==> config.mk <==
export PLATFORM = ihp-sg13g2
export DESIGN_NAME = vending_ctrl
export DESIGN_NICKNAME = d
export VERILOG_FILES = /design/src/rtl/vending_ctrl.sv
export SDC_FILE = /design/constraint.sdc
export NUM_CORES = 1
export LEC_CHECK = 0
export BUFFER_PORTS_ARGS = -buffer_cell sg13g2_buf_4
export CAP_MARGIN = 0
export CORE_MARGIN = 35
export CORE_UTILIZATION = 25
export CTS_BUF_LIST = sg13g2_buf_2
export DETAILED_ROUTE_END_ITERATION = 8
export PLACE_DENSITY = 0.46
export SYNTH_ARGS = -nofsm -noshare
export SYNTH_HDL_FRONTEND = slang
export SYNTH_SLANG_ARGS = --single-unit
==> constraint.sdc <==
create_clock -name clk -period 3.4 [get_ports clk]
set_clock_uncertainty 0.1 [all_clocks]
set_input_delay 0.34 -clock clk [delete_from_list [all_inputs] [get_ports clk]]
set_output_delay 0.34 -clock clk [all_outputs]
set_load 0.02 [all_outputs]
==> src/rtl/vending_ctrl.sv <==
// Coin-operated vending controller: accumulates credit, vends at PRICE with change,
// refunds on cancel or idle timeout, and keeps a saturating count of sales.
module vending_ctrl #(
   parameter int unsigned PRICE   = 30,
   parameter int unsigned COIN1   = 5,
   parameter int unsigned COIN2   = 10,
   parameter int unsigned COIN3   = 25,
   parameter int unsigned CW      = 8,
   parameter int unsigned TIMEOUT = 16,
   parameter int unsigned SW      = 16
) (
   input  logic          clk,
   input  logic          rst,
   input  logic          confirm,
   input  logic [1:0]    in,
   output logic [1:0]    out,
   output logic [CW-1:0] change,
   output logic [CW-1:0] credit,
   output logic          ready,
   output logic [SW-1:0] sold
);

   localparam int unsigned TW = $clog2(TIMEOUT + 1) + 1;
   localparam logic [CW:0]   PRICE_W = PRICE[CW:0];
   localparam logic [CW-1:0] PRICE_C = PRICE[CW-1:0];
   localparam logic [TW-1:0] TMO_W   = TIMEOUT[TW-1:0];

   typedef enum logic [1:0] {IDLE, ACCUM, VEND, REFUND} state_t;

   state_t        state_q;
   logic [TW-1:0] tmo_q;
   logic [1:0]    out_q;
   logic [CW-1:0] change_q;
   logic [CW-1:0] credit_q;
   logic          ready_q;
   logic [SW-1:0] sold_q;

   function automatic logic [CW:0] coin_value(input logic [1:0] code);
      case (code)
         2'b01:   return COIN1[CW:0];
         2'b10:   return COIN2[CW:0];
         2'b11:   return COIN3[CW:0];
         default: return '0;
      endcase
   endfunction

   function automatic logic [SW-1:0] sat_inc(input logic [SW-1:0] v);
      return (&v) ? v : v + SW'(1);
   endfunction

   logic [CW:0] next_sum;
   logic        coin_hit;
   logic        tmo_hit;
   logic        do_cancel;

   // Extra carry bit keeps credit+coin exact before comparing against PRICE.
   assign next_sum  = {1'b0, credit_q} + coin_value(in);
   assign coin_hit  = confirm && (in != 2'b00);
   assign tmo_hit   = (TIMEOUT != 0) && (tmo_q == TMO_W);
   assign do_cancel = (state_q == ACCUM) && (confirm ? (in == 2'b00) : tmo_hit);

   always_ff @(posedge clk or posedge rst) begin
      if (rst) begin
         state_q  <= IDLE;
         tmo_q    <= '0;
         out_q    <= 2'b00;
         change_q <= '0;
         credit_q <= '0;
         ready_q  <= 1'b1;
         sold_q   <= '0;
      end else if (state_q == VEND || state_q == REFUND) begin
         state_q  <= IDLE;
         out_q    <= 2'b00;
         change_q <= '0;
         ready_q  <= 1'b1;
         tmo_q    <= '0;
      end else if (do_cancel) begin
         state_q  <= REFUND;
         out_q    <= 2'b01;
         change_q <= credit_q;
         credit_q <= '0;
         ready_q  <= 1'b0;
      end else if (coin_hit) begin
         if (next_sum < PRICE_W) begin
            state_q  <= ACCUM;
            credit_q <= next_sum[CW-1:0];
            tmo_q    <= '0;
         end else begin
            state_q  <= VEND;
            out_q    <= (next_sum == PRICE_W) ? 2'b10 : 2'b11;
            change_q <= next_sum[CW-1:0] - PRICE_C;
            credit_q <= '0;
            ready_q  <= 1'b0;
            sold_q   <= sat_inc(sold_q);
         end
      end else if (state_q == ACCUM && TIMEOUT != 0) begin
         tmo_q <= tmo_q + TW'(1);
      end
   end

   assign out    = out_q;
   assign change = change_q;
   assign credit = credit_q;
   assign ready  = ready_q;
   assign sold   = sold_q;

endmodule

==> results.cfg, run 1 <==
[worst_hold_path]
hp-class = reg2reg
min_from = change[5]$_DFFE_PP0P_
whs_path_depth = 1
hold_end = change[5]$_DFFE_PP0P_

[place]
gp_congestion = 0.5018
placed_area_sq_um = 4901
place_ws_ns = 1.364
io_buffers = 36
dpl.cell_count = 325
dpl.hpwl_um = 7648

[drt]
wl_um = 9617
drt-initial-drc-count = 123
routedWlPerCell_um = 28.79
detail_route.vias_per_cell = 6.207
antenna_left = 0
vias = 2073
drc_errors = 0
first_pass_iters = 4

[layout]
diodes = 0
multi_input_area_sq_um = 2141
fin_cells = 334
fin_nets = 341
layout_common_cells = dfrbpq_1, buf_4, o21ai_1
regArea_sq_um = 1960
final_layout_size_suffix_gt1_share_pct = 17.07
syn2layout_area_growth_pct = 12.82
num-fill-cells = 1157
final_area_sq_um = 4982
final_common_cell = dfrbpq_1

[setup_path]
critPathMaxStageDelay_ns = 0.26
worst_ep_required_time_ns = 3.44
crit_path_max_fanout = 8
crit_buf_inv = 3
rrSetupSlack_ns = 1.45
crit_family = compound AO/OA/AOI/OAI gates
critPathLaunchType = flip-flop
r2r_start = credit[2]$_DFFE_PP0P_
crit_chain = buf_1 -> inv_1 -> a21o_1 -> a221oi_1 -> a21o_2 -> nand3_1 -> buf_1 -> nor3_2 -> xor2_1
critPathSlowestCell = dfrbpq_1
worstReg2RegEnd = sold[8]$_DFFE_PP0P_
worstRegToRegCells = 9
cp_data_arrival_time_ns = 2.00
crit_path_frequent_cell = buf_1
crit_type = reg2reg
worstSetupEndpointType = flip-flop

[timing]
hold_viol = 0
fin_tns_setup_ns = 0
max_freq_mhz = 511.7
worst_slew_pin_slew_ns = 0.3233
setup_violations = 0
min_period_ns = 1.954
slew_headroom_pct = 87.10
rsz0062_at_grt = no
maxSlewViolCount = 0
period_share_pct = 57.47
drv_fanout = 0
setup_slack_ns = 1.446

[clocking]
clock_path_buffers = 2
cts_tree = done
numClockSinks = 40
clk_latency_ns = 0.26
cts_setup_buffers = 0
h-tree-depth = 3
post_cts_resized = 0
cts_root_buf = buf_2
clkTransAtPathRegs_ns = 0.07
cts-hold-fix-buffers = 0
cts_made_buffers = 9

[grt]
grt_max_degree = 9
grtUsageTotal_pct = 3.206
grt_pass1_vias = 2223
grt_pass1_wl_um = 14880
antenna_found_initial = 0
grt-ovfl-total = 0

[job]
maxCapViolations = 0

[pwr]
p_per_area_nw_per_um2 = 289.8
vdd_ir_drop_max_uv = 1564
p_leak_nw = 773.9
total_power_mw = 1.444

[synthesis]
synth_top_area_share_pct = 44.37
ys_ff_latch = 40
syn_area_sq_um = 4416
syn_area_per_cell_sq_um = 15.61
synth_cells = 283
ys_top_cells_by_area = dfrbpq_1, o21ai_1, nand2_1, xnor2_1, nor2_1
seq_area_frac_synth_pct = 44.37
synth_top_cell_by_area = dfrbpq_1
yosys_warnings = 1
yosysUniqueCellTypes = 34

[status]
status = finished, final reports clean

[floorplanning]
rows = 34
die_w_um = 202.9
dieHeight_um = 202.9
die_area_sq_um = 41170
tapCellCount = 0
core_area_sq_um = 17030
io_pins = 40
initial_utilization_pct = 25.94
-- cell families after synthesis --
| family | count (synthesis) | share of synthesized area, % |
|---|---|---|
| other cells | 1 | 0.1643 |
| buf+inv | 36 | 6.985 |
| flops | 40 | 44.37 |
| simple gates | 114 | 24.08 |
| xor+xnor | 19 | 6.245 |
| compound gates | 68 | 16.10 |
| mux | 5 | 2.054 |
-- cell usage after synthesis --
| library cell | n |
|---|---|
| nand4_1 | 2 |
| a22oi_1 | 7 |
| buf_4 | 1 |
| nand3_1 | 10 |
| a21oi_1 | 15 |
| a21o_2 | 1 |
| o21ai_1 | 28 |
| nor2b_1 | 5 |
| nor4_2 | 2 |
| buf_1 | 6 |
| buf_8 | 4 |
| nand2_1 | 23 |
| buf_2 | 5 |
| nor3_2 | 5 |
| inv_1 | 19 |
| mux2_1 | 5 |
| and3_1 | 2 |
| xor2_1 | 8 |
| or3_1 | 4 |
| dfrbpq_1 | 40 |
| a21o_1 | 9 |
| or2_1 | 6 |
| a21oi_2 | 1 |
| and2_1 | 14 |
| nor2_1 | 20 |
| inv_2 | 1 |
| tielo | 1 |
| nand2_2 | 2 |
| xnor2_1 | 11 |
| a221oi_1 | 7 |
| nand2b_1 | 7 |
| nand3b_1 | 4 |
| nor3_1 | 7 |
| nor4_1 | 1 |
-- power by group --
group / switching [mW] / internal (mW) / total [mW]
logic: 0.263 / 0.206 / 0.469
registers: 0.0649 / 0.750 / 0.815
clock network: 0.107 / 0.0522 / 0.160
total: 0.435 / 1.01 / 1.44
-- metrics by stage --
step           utilization, %  hold slack [ns]
2_1_floorplan               -           0.1913
3_3_place_gp            28.78           0.1667
3_5_place_dp            28.78           0.1690
4_1_cts                 29.26           0.1879
5_1_grt                 29.26           0.2083
6_report                29.26           0.1838
-- registers in the layout, summed over array words and instances, names as in the netlist --
name,count
change,8
credit,5
out,2
ready,1
sold,16
state_q,2
tmo_q,6
-- how the worst max path moves through the flow --
stage,slack [ns],startpoint,end,cells past startpoint
floorplan,1.80,in[0],sold[14]$_DFFE_PP0P_,9
global placement,1.34,in[0],sold[8]$_DFFE_PP0P_,9
detailed placement,1.36,in[0],sold[6]$_DFFE_PP0P_,9
CTS,1.44,credit[2]$_DFFE_PP0P_,sold[8]$_DFFE_PP0P_,9
global route,1.25,credit[2]$_DFFE_PP0P_,sold[8]$_DFFE_PP0P_,9
finish,1.45,credit[2]$_DFFE_PP0P_,sold[8]$_DFFE_PP0P_,9
-- metal layers --
metal	vias to the layer above	part of all wire, %	global-route usage (%)	routed length (um)
Metal5	-	0	0	0
Metal4	0	0.89	0	86
Metal3	19	46	5.374	4432
Metal2	961	53	7.676	5098
Metal1	1093	-	-	-
-- cell type report --
| cell class | instances | share of cell area, % |
|---|---|---|
| Timing Repair Buffer | 56 | 13.40 |
| Sequential cell | 40 | 39.33 |
| Multi-Input combinational cell | 206 | 42.97 |
| Clock buffer | 9 | 1.639 |
| Tie cell | 3 | 0.4370 |
| Inverter | 20 | 2.221 |
(Power assumes the default switching activity.)
==> run 2: changes to the inputs <==
--- a/config.mk
+++ b/config.mk
@@ -11,7 +11,7 @@
 export CORE_UTILIZATION = 25
 export CTS_BUF_LIST = sg13g2_buf_2
 export DETAILED_ROUTE_END_ITERATION = 8
-export PLACE_DENSITY = 0.46
+export PLACE_DENSITY = 0.48
 export SYNTH_ARGS = -nofsm -noshare
 export SYNTH_HDL_FRONTEND = slang
 export SYNTH_SLANG_ARGS = --single-unit
==> constraint.sdc (replaced) <==
create_clock -name clk -period 1.6 [get_ports clk]
set_clock_uncertainty 0.1 [all_clocks]
set_input_delay 0.16 -clock clk [delete_from_list [all_inputs] [get_ports clk]]
set_output_delay 0.16 -clock clk [all_outputs]
set_load 0.02 [all_outputs]
==> run 2 against run 1 <==
Cell area up 8.3%. Sequential power up 110%. First-iteration DRC count up 3.3%. Core utilization up 2.4 points. Global-route usage about the same. Worst hold slack worse by 0.058 ns. Routed wire length up 1.7%. Critical path depth unchanged. Final cell count up 13%. Via count up 5.2%. Non-clock buffer count up 42. Critical endpoint is now sold[12]$_DFFE_PP0P_. Highest routed layer unchanged.
==> results.cfg, run 2 (same netlist as run 1, synthesis figures left out) <==
[drt]
wl_um = 9776
antenna_left = 0
drc_errors = 0
first_pass_iters = 4
drt-initial-drc-count = 127
detail_route.vias_per_cell = 5.801
routedWlPerCell_um = 26.00
vias = 2181

[grt]
grtUsageTotal_pct = 3.169
metal2_usage_pct = 7.895
antenna_found_initial = 0
grt_use_metal4_pct = 0
grt_pass1_vias = 2220
grt_max_degree = 9
grt-ovfl-total = 0
grt_pass1_wl_um = 14810
busiest_layer = Metal2
grt_util_metal3_pct = 5.069

[setup_path]
worstSetupEndpointType = flip-flop
critPathMaxStageDelay_ns = 0.23
crit_family = compound AO/OA/AOI/OAI gates
crit_path_max_fanout = 4
cp_data_arrival_time_ns = 1.56
crit_chain = buf_8 -> o21ai_1 -> a21o_1 -> a221oi_1 -> buf_1 -> a21oi_2 -> nor4_2 -> nand3_1 -> xnor2_1
crit_buf_inv = 2
critPathLaunchType = flip-flop
rrSetupSlack_ns = 0.08
worst_ep_required_time_ns = 1.64
startpoint = credit[3]$_DFFE_PP0P_
crit_type = reg2reg
r2r_start = credit[3]$_DFFE_PP0P_
critPathSlowestCell = dfrbpq_2

[pwr]
p_per_area_nw_per_um2 = 599.0
total_power_mw = 3.233
vdd_ir_drop_max_uv = 3749
p_leak_nw = 750.7

[timing]
drv_fanout = 0
slew_headroom_pct = 90.02
setup_violations = 0
rsz0062_at_grt = yes
worst_slew_pin_slew_ns = 0.2502
period_share_pct = 95.11
maxSlewViolCount = 0
hold_viol = 0
setup_slack_ns = 0.07818
max_freq_mhz = 657.1
min_period_ns = 1.522

[clocking]
clock_path_buffers = 2
clk_latency_ns = 0.26
cts_made_buffers = 9
clkTransAtPathRegs_ns = 0.07
cts_tree = done
cts_root_buf = buf_2
h-tree-depth = 3
numClockSinks = 40

[place]
gp_congestion = 0.4898
placed_area_sq_um = 5207
place_ws_ns = 0.02755
io_buffers = 36
dpl.hpwl_um = 7836
dpl.cell_count = 360

[layout]
final_common_cell = buf_1
final_layout_size_suffix_gt1_share_pct = 20.21
final_area_sq_um = 5398
fin_cells = 376
syn2layout_area_growth_pct = 22.23
fin_nets = 383
largest_reg_flops = 16
layout_common_cells = buf_1, dfrbpq_1, buf_4
post-route-util_pct = 31.70
diodes = 0

[floorplanning]
tapCellCount = 0
die_w_um = 202.9
core_area_sq_um = 17030
die_area_sq_um = 41170
io_pins = 40
initial_utilization_pct = 25.94
rows = 34
dieHeight_um = 202.9

[worst_hold_path]
hp-class = in2reg
min_from = confirm

[job]
maxCapViolations = 0

[status]
status = finished, final reports clean
-- run 2: cell types whose count changed in the layout (fill, tap and decap cells not counted), sizes merged --
cell / previous run / this run
buf: 65 / 107
-- run 2: worst register-to-register path, delay by kind of cell (launching register included) --
kind,cells,stage delay [ns]
AO/OA/AOI/OAI,4,0.43
AND/OR/NAND/NOR,2,0.33
flip-flops,1,0.23
buffers and inverters,2,0.20
XOR/XNOR,1,0.12
-- run 2: final timing paths --
path                                           to  cells after the start
max                          sold[12]$_DFFE_PP0P_                      9
min                          tmo_q[1]$_DFFE_PP0P_                      4
max reg2reg                  sold[12]$_DFFE_PP0P_                      9
min reg2reg                 change[5]$_DFFE_PP0P_                      1
max in group asynchronous   credit[0]$_DFFE_PP0P_                      3
min in group asynchronous  state_q[0]$_DFFE_PP0P_                      2
-- run 2: per-layer routing --
metal	part of all wire, %	up-vias	wire length [um]
Metal5	0	-	0
Metal4	1.1	0	103
Metal3	44	32	4268
Metal2	55	966	5404
Metal1	-	1183	-
-- run 2: final cells by class --
cell class                      count  area (sq um)
Fill cell                        1156         11630
Multi-Input combinational cell    206          2156
Inverter                           20         110.7
Sequential cell                    40          1963
Timing Repair Buffer               98          1065
Tie cell                            3         21.77
Clock buffer                        9         81.65
-- run 2: power by group --
group / switching [mW] / internal (mW) / total [mW]
combinational: 0.641 / 0.562 / 1.20
sequential: 0.110 / 1.60 / 1.71
clock: 0.210 / 0.111 / 0.322
total: 0.962 / 2.27 / 3.23
-- run 2: timing repair --
action                                  CTS  global route
endpoints found under the setup margin    0            30
hold buffers                              0             0
resized for setup                         0            12
setup buffers                             0             7
-- run 2: per-stage QoR --
step	setup TNS [ns]	hold slack [ns]
after floorplan	0	0.1913
after global routing	-0.1647	0.1007
final	0	0.1255
after CTS	0	0.1045
after global placement	0	0.1768
after detailed placement	0	0.1700
==> run 3: changes to the inputs <==
--- a/config.mk
+++ b/config.mk
@@ -8,10 +8,10 @@
 export BUFFER_PORTS_ARGS = -buffer_cell sg13g2_buf_4
 export CAP_MARGIN = 0
 export CORE_MARGIN = 35
-export CORE_UTILIZATION = 25
+export CORE_UTILIZATION = 53
 export CTS_BUF_LIST = sg13g2_buf_2
 export DETAILED_ROUTE_END_ITERATION = 8
-export PLACE_DENSITY = 0.48
+export PLACE_DENSITY = 0.84
 export SYNTH_ARGS = -nofsm -noshare
 export SYNTH_HDL_FRONTEND = slang
 export SYNTH_SLANG_ARGS = --single-unit
==> constraint.sdc (replaced) <==
create_clock -name clk -period 1.4 [get_ports clk]
set_clock_uncertainty 0.1 [all_clocks]
set_input_delay 0.14 -clock clk [delete_from_list [all_inputs] [get_ports clk]]
set_output_delay 0.14 -clock clk [all_outputs]
set_load 0.02 [all_outputs]
==> run 3 against run 2 <==
The flow now finishes with violations (negative setup slack). Core utilization increased by 42 points. Maximum frequency decreased by 1.5%. Flip-flop and latch count unchanged. Cell area increased by 8.0%.
==> results.cfg, run 3 (same netlist as run 1, synthesis figures left out) <==
[place]
gp_congestion = 0.4934
dpl.hpwl_um = 7740
dpl.cell_count = 389
placed_area_sq_um = 5478
io_buffers = 36

[floorplanning]
die_area_sq_um = 26010
io_pins = 40
initial_utilization_pct = 55.70
tapCellCount = 0
rows = 23
die_w_um = 161.3
core_area_sq_um = 7929
dieHeight_um = 161.3

[setup_path]
worstRegToRegCells = 10
r2r_start = credit[3]$_DFFE_PP0P_
crit_type = reg2reg
worstSetupEndpointType = flip-flop
crit_family = compound AO/OA/AOI/OAI gates
crit_path_max_fanout = 7
critPathLaunchType = flip-flop
critPathSlowestCell = dfrbpq_2
worstReg2RegEnd = credit[3]$_DFFE_PP0P_
crit_chain = buf_2 -> inv_1 -> o21ai_1 -> a221oi_1 -> nor2_1 -> a221oi_1 -> buf_2 -> buf_1 -> nand2_1 -> o21ai_1
rrSetupSlack_ns = -0.15
worst_ep_required_time_ns = 1.42
crit_buf_inv = 4
critPathMaxStageDelay_ns = 0.22
cp_data_arrival_time_ns = 1.56

[drt]
detail_route.vias_per_cell = 5.913
dr_wl_metal4_um = 458
drc_errors = 0
drt-initial-drc-count = 186
wl_um = 9899
antenna_left = 0
first_pass_iters = 4
vias = 2501
drt-metal2-wl_um = 5328
routed-wl-metal3_um = 4111
routedWlPerCell_um = 23.40

[timing]
fin_hold_ws_ns = 0.1137
max_freq_mhz = 647.2
hold_viol = 0
worst_slew_pin_slew_ns = 0.2348
setup_violations = 34
slew_headroom_pct = 90.64
drv_fanout = 0
min_period_ns = 1.545
setup_slack_ns = -0.1452
maxSlewViolCount = 0
period_share_pct = 110.4
rsz0062_at_grt = yes

[pwr]
p_leak_nw = 175.4
vdd_ir_drop_max_uv = 6983
p_per_area_nw_per_um2 = 673.1

[status]
violations = negative setup slack
status = finished, violations left

[grt]
grt_max_degree = 9
grt_pass1_wl_um = 15360
grt-ovfl-total = 0
grt_pass1_vias = 2447
antenna_found_initial = 0
grtUsageTotal_pct = 5.121

[layout]
syn2layout_area_growth_pct = 32.00
final_common_cell = buf_1
diodes = 0
fin_cells = 423
final_area_sq_um = 5830
final_layout_size_suffix_gt1_share_pct = 25.06
layout_common_cells = buf_1, buf_4, dfrbpq_1
regArea_sq_um = 1967
multi_input_area_sq_um = 2181
fin_nets = 423
largest_reg_flops = 16
num-fill-cells = 350

[clocking]
clkTransAtPathRegs_ns = 0.06
numClockSinks = 40
cts_tree = done
cts_made_buffers = 9
clock_path_buffers = 2
h-tree-depth = 3
clk_latency_ns = 0.25
cts-hold-fix-buffers = 0
cts_root_buf = buf_2

[job]
maxCapViolations = 0

[worst_hold_path]
hold_end = tmo_q[1]$_DFFE_PP0P_
min_from = confirm
hp-class = in2reg
whs_path_depth = 4
## run 3: what timing repair did
action,CTS,global route
setup buffers,12,7
setup endpoints to repair,32,38
pin swaps,12,16
resized for setup,10,11
cloned,0,0
## run 3: cell type report
class | instances | area share (%)
clock buffer | 16 | 2.490
tie | 3 | 0.3735
multi-input combinational | 206 | 37.41
inverter | 20 | 1.992
sequential | 40 | 33.74
timing repair buffer | 138 | 24.00
## run 3: power by group
| part | total (mW) | internal, mW | switching, mW |
|---|---|---|---|
| combinational | 1.52 | 0.725 | 0.793 |
| sequential | 1.93 | 1.83 | 0.106 |
| clock | 0.472 | 0.221 | 0.250 |
## run 3: how the worst max path moves through the flow
stage	start	endpoint	slack (ns)	cells past startpoint
2_1_floorplan	credit[3]$_DFFE_PP0P_	sold[8]$_DFFE_PP0P_	-0.06	10
5_1_grt	credit[3]$_DFFE_PP0P_	credit[3]$_DFFE_PP0P_	-0.23	9
4_1_cts	credit[3]$_DFFE_PP0P_	credit[1]$_DFFE_PP0P_	-0.08	9
3_5_place_dp	credit[3]$_DFFE_PP0P_	credit[1]$_DFFE_PP0P_	-0.09	9
6_report	credit[3]$_DFFE_PP0P_	credit[3]$_DFFE_PP0P_	-0.15	10
3_3_place_gp	credit[3]$_DFFE_PP0P_	credit[3]$_DFFE_PP0P_	-0.05	9
## run 3: per-stage QoR
| step | setup TNS (ns) | power, mW | util (%) | setup slack (ns) |
|---|---|---|---|---|
| 3_5_place_dp | -1.289 | 3.391 | 69.08 | -0.09078 |
| 5_1_grt | -4.916 | 4.135 | 73.52 | -0.2256 |
| 4_1_cts | -0.6376 | 3.887 | 72.38 | -0.08301 |
| 2_1_floorplan | -0.5633 | 2.745 | - | -0.06088 |
| 6_report | -1.952 | 3.924 | 73.52 | -0.1452 |
| 3_3_place_gp | -0.7697 | 3.354 | 69.08 | -0.04767 |
## run 3: tightest hold or removal path, stage by stage
cell,delay (ns)
buf_4,0.08
a221oi_1,0.08
o21ai_1,0.09
o21ai_1,0.04
## run 3: per-layer routing
| layer | GRT usage (%) | part of all wire [%] | vias to the layer above |
|---|---|---|---|
| Metal3 | 7.892 | 42 | 97 |
| Metal1 | - | - | 1268 |
| Metal2 | 13.09 | 54 | 1134 |
| Metal4 | 0.05081 | 4.6 | 2 |
| Metal5 | 0 | 0 | - |
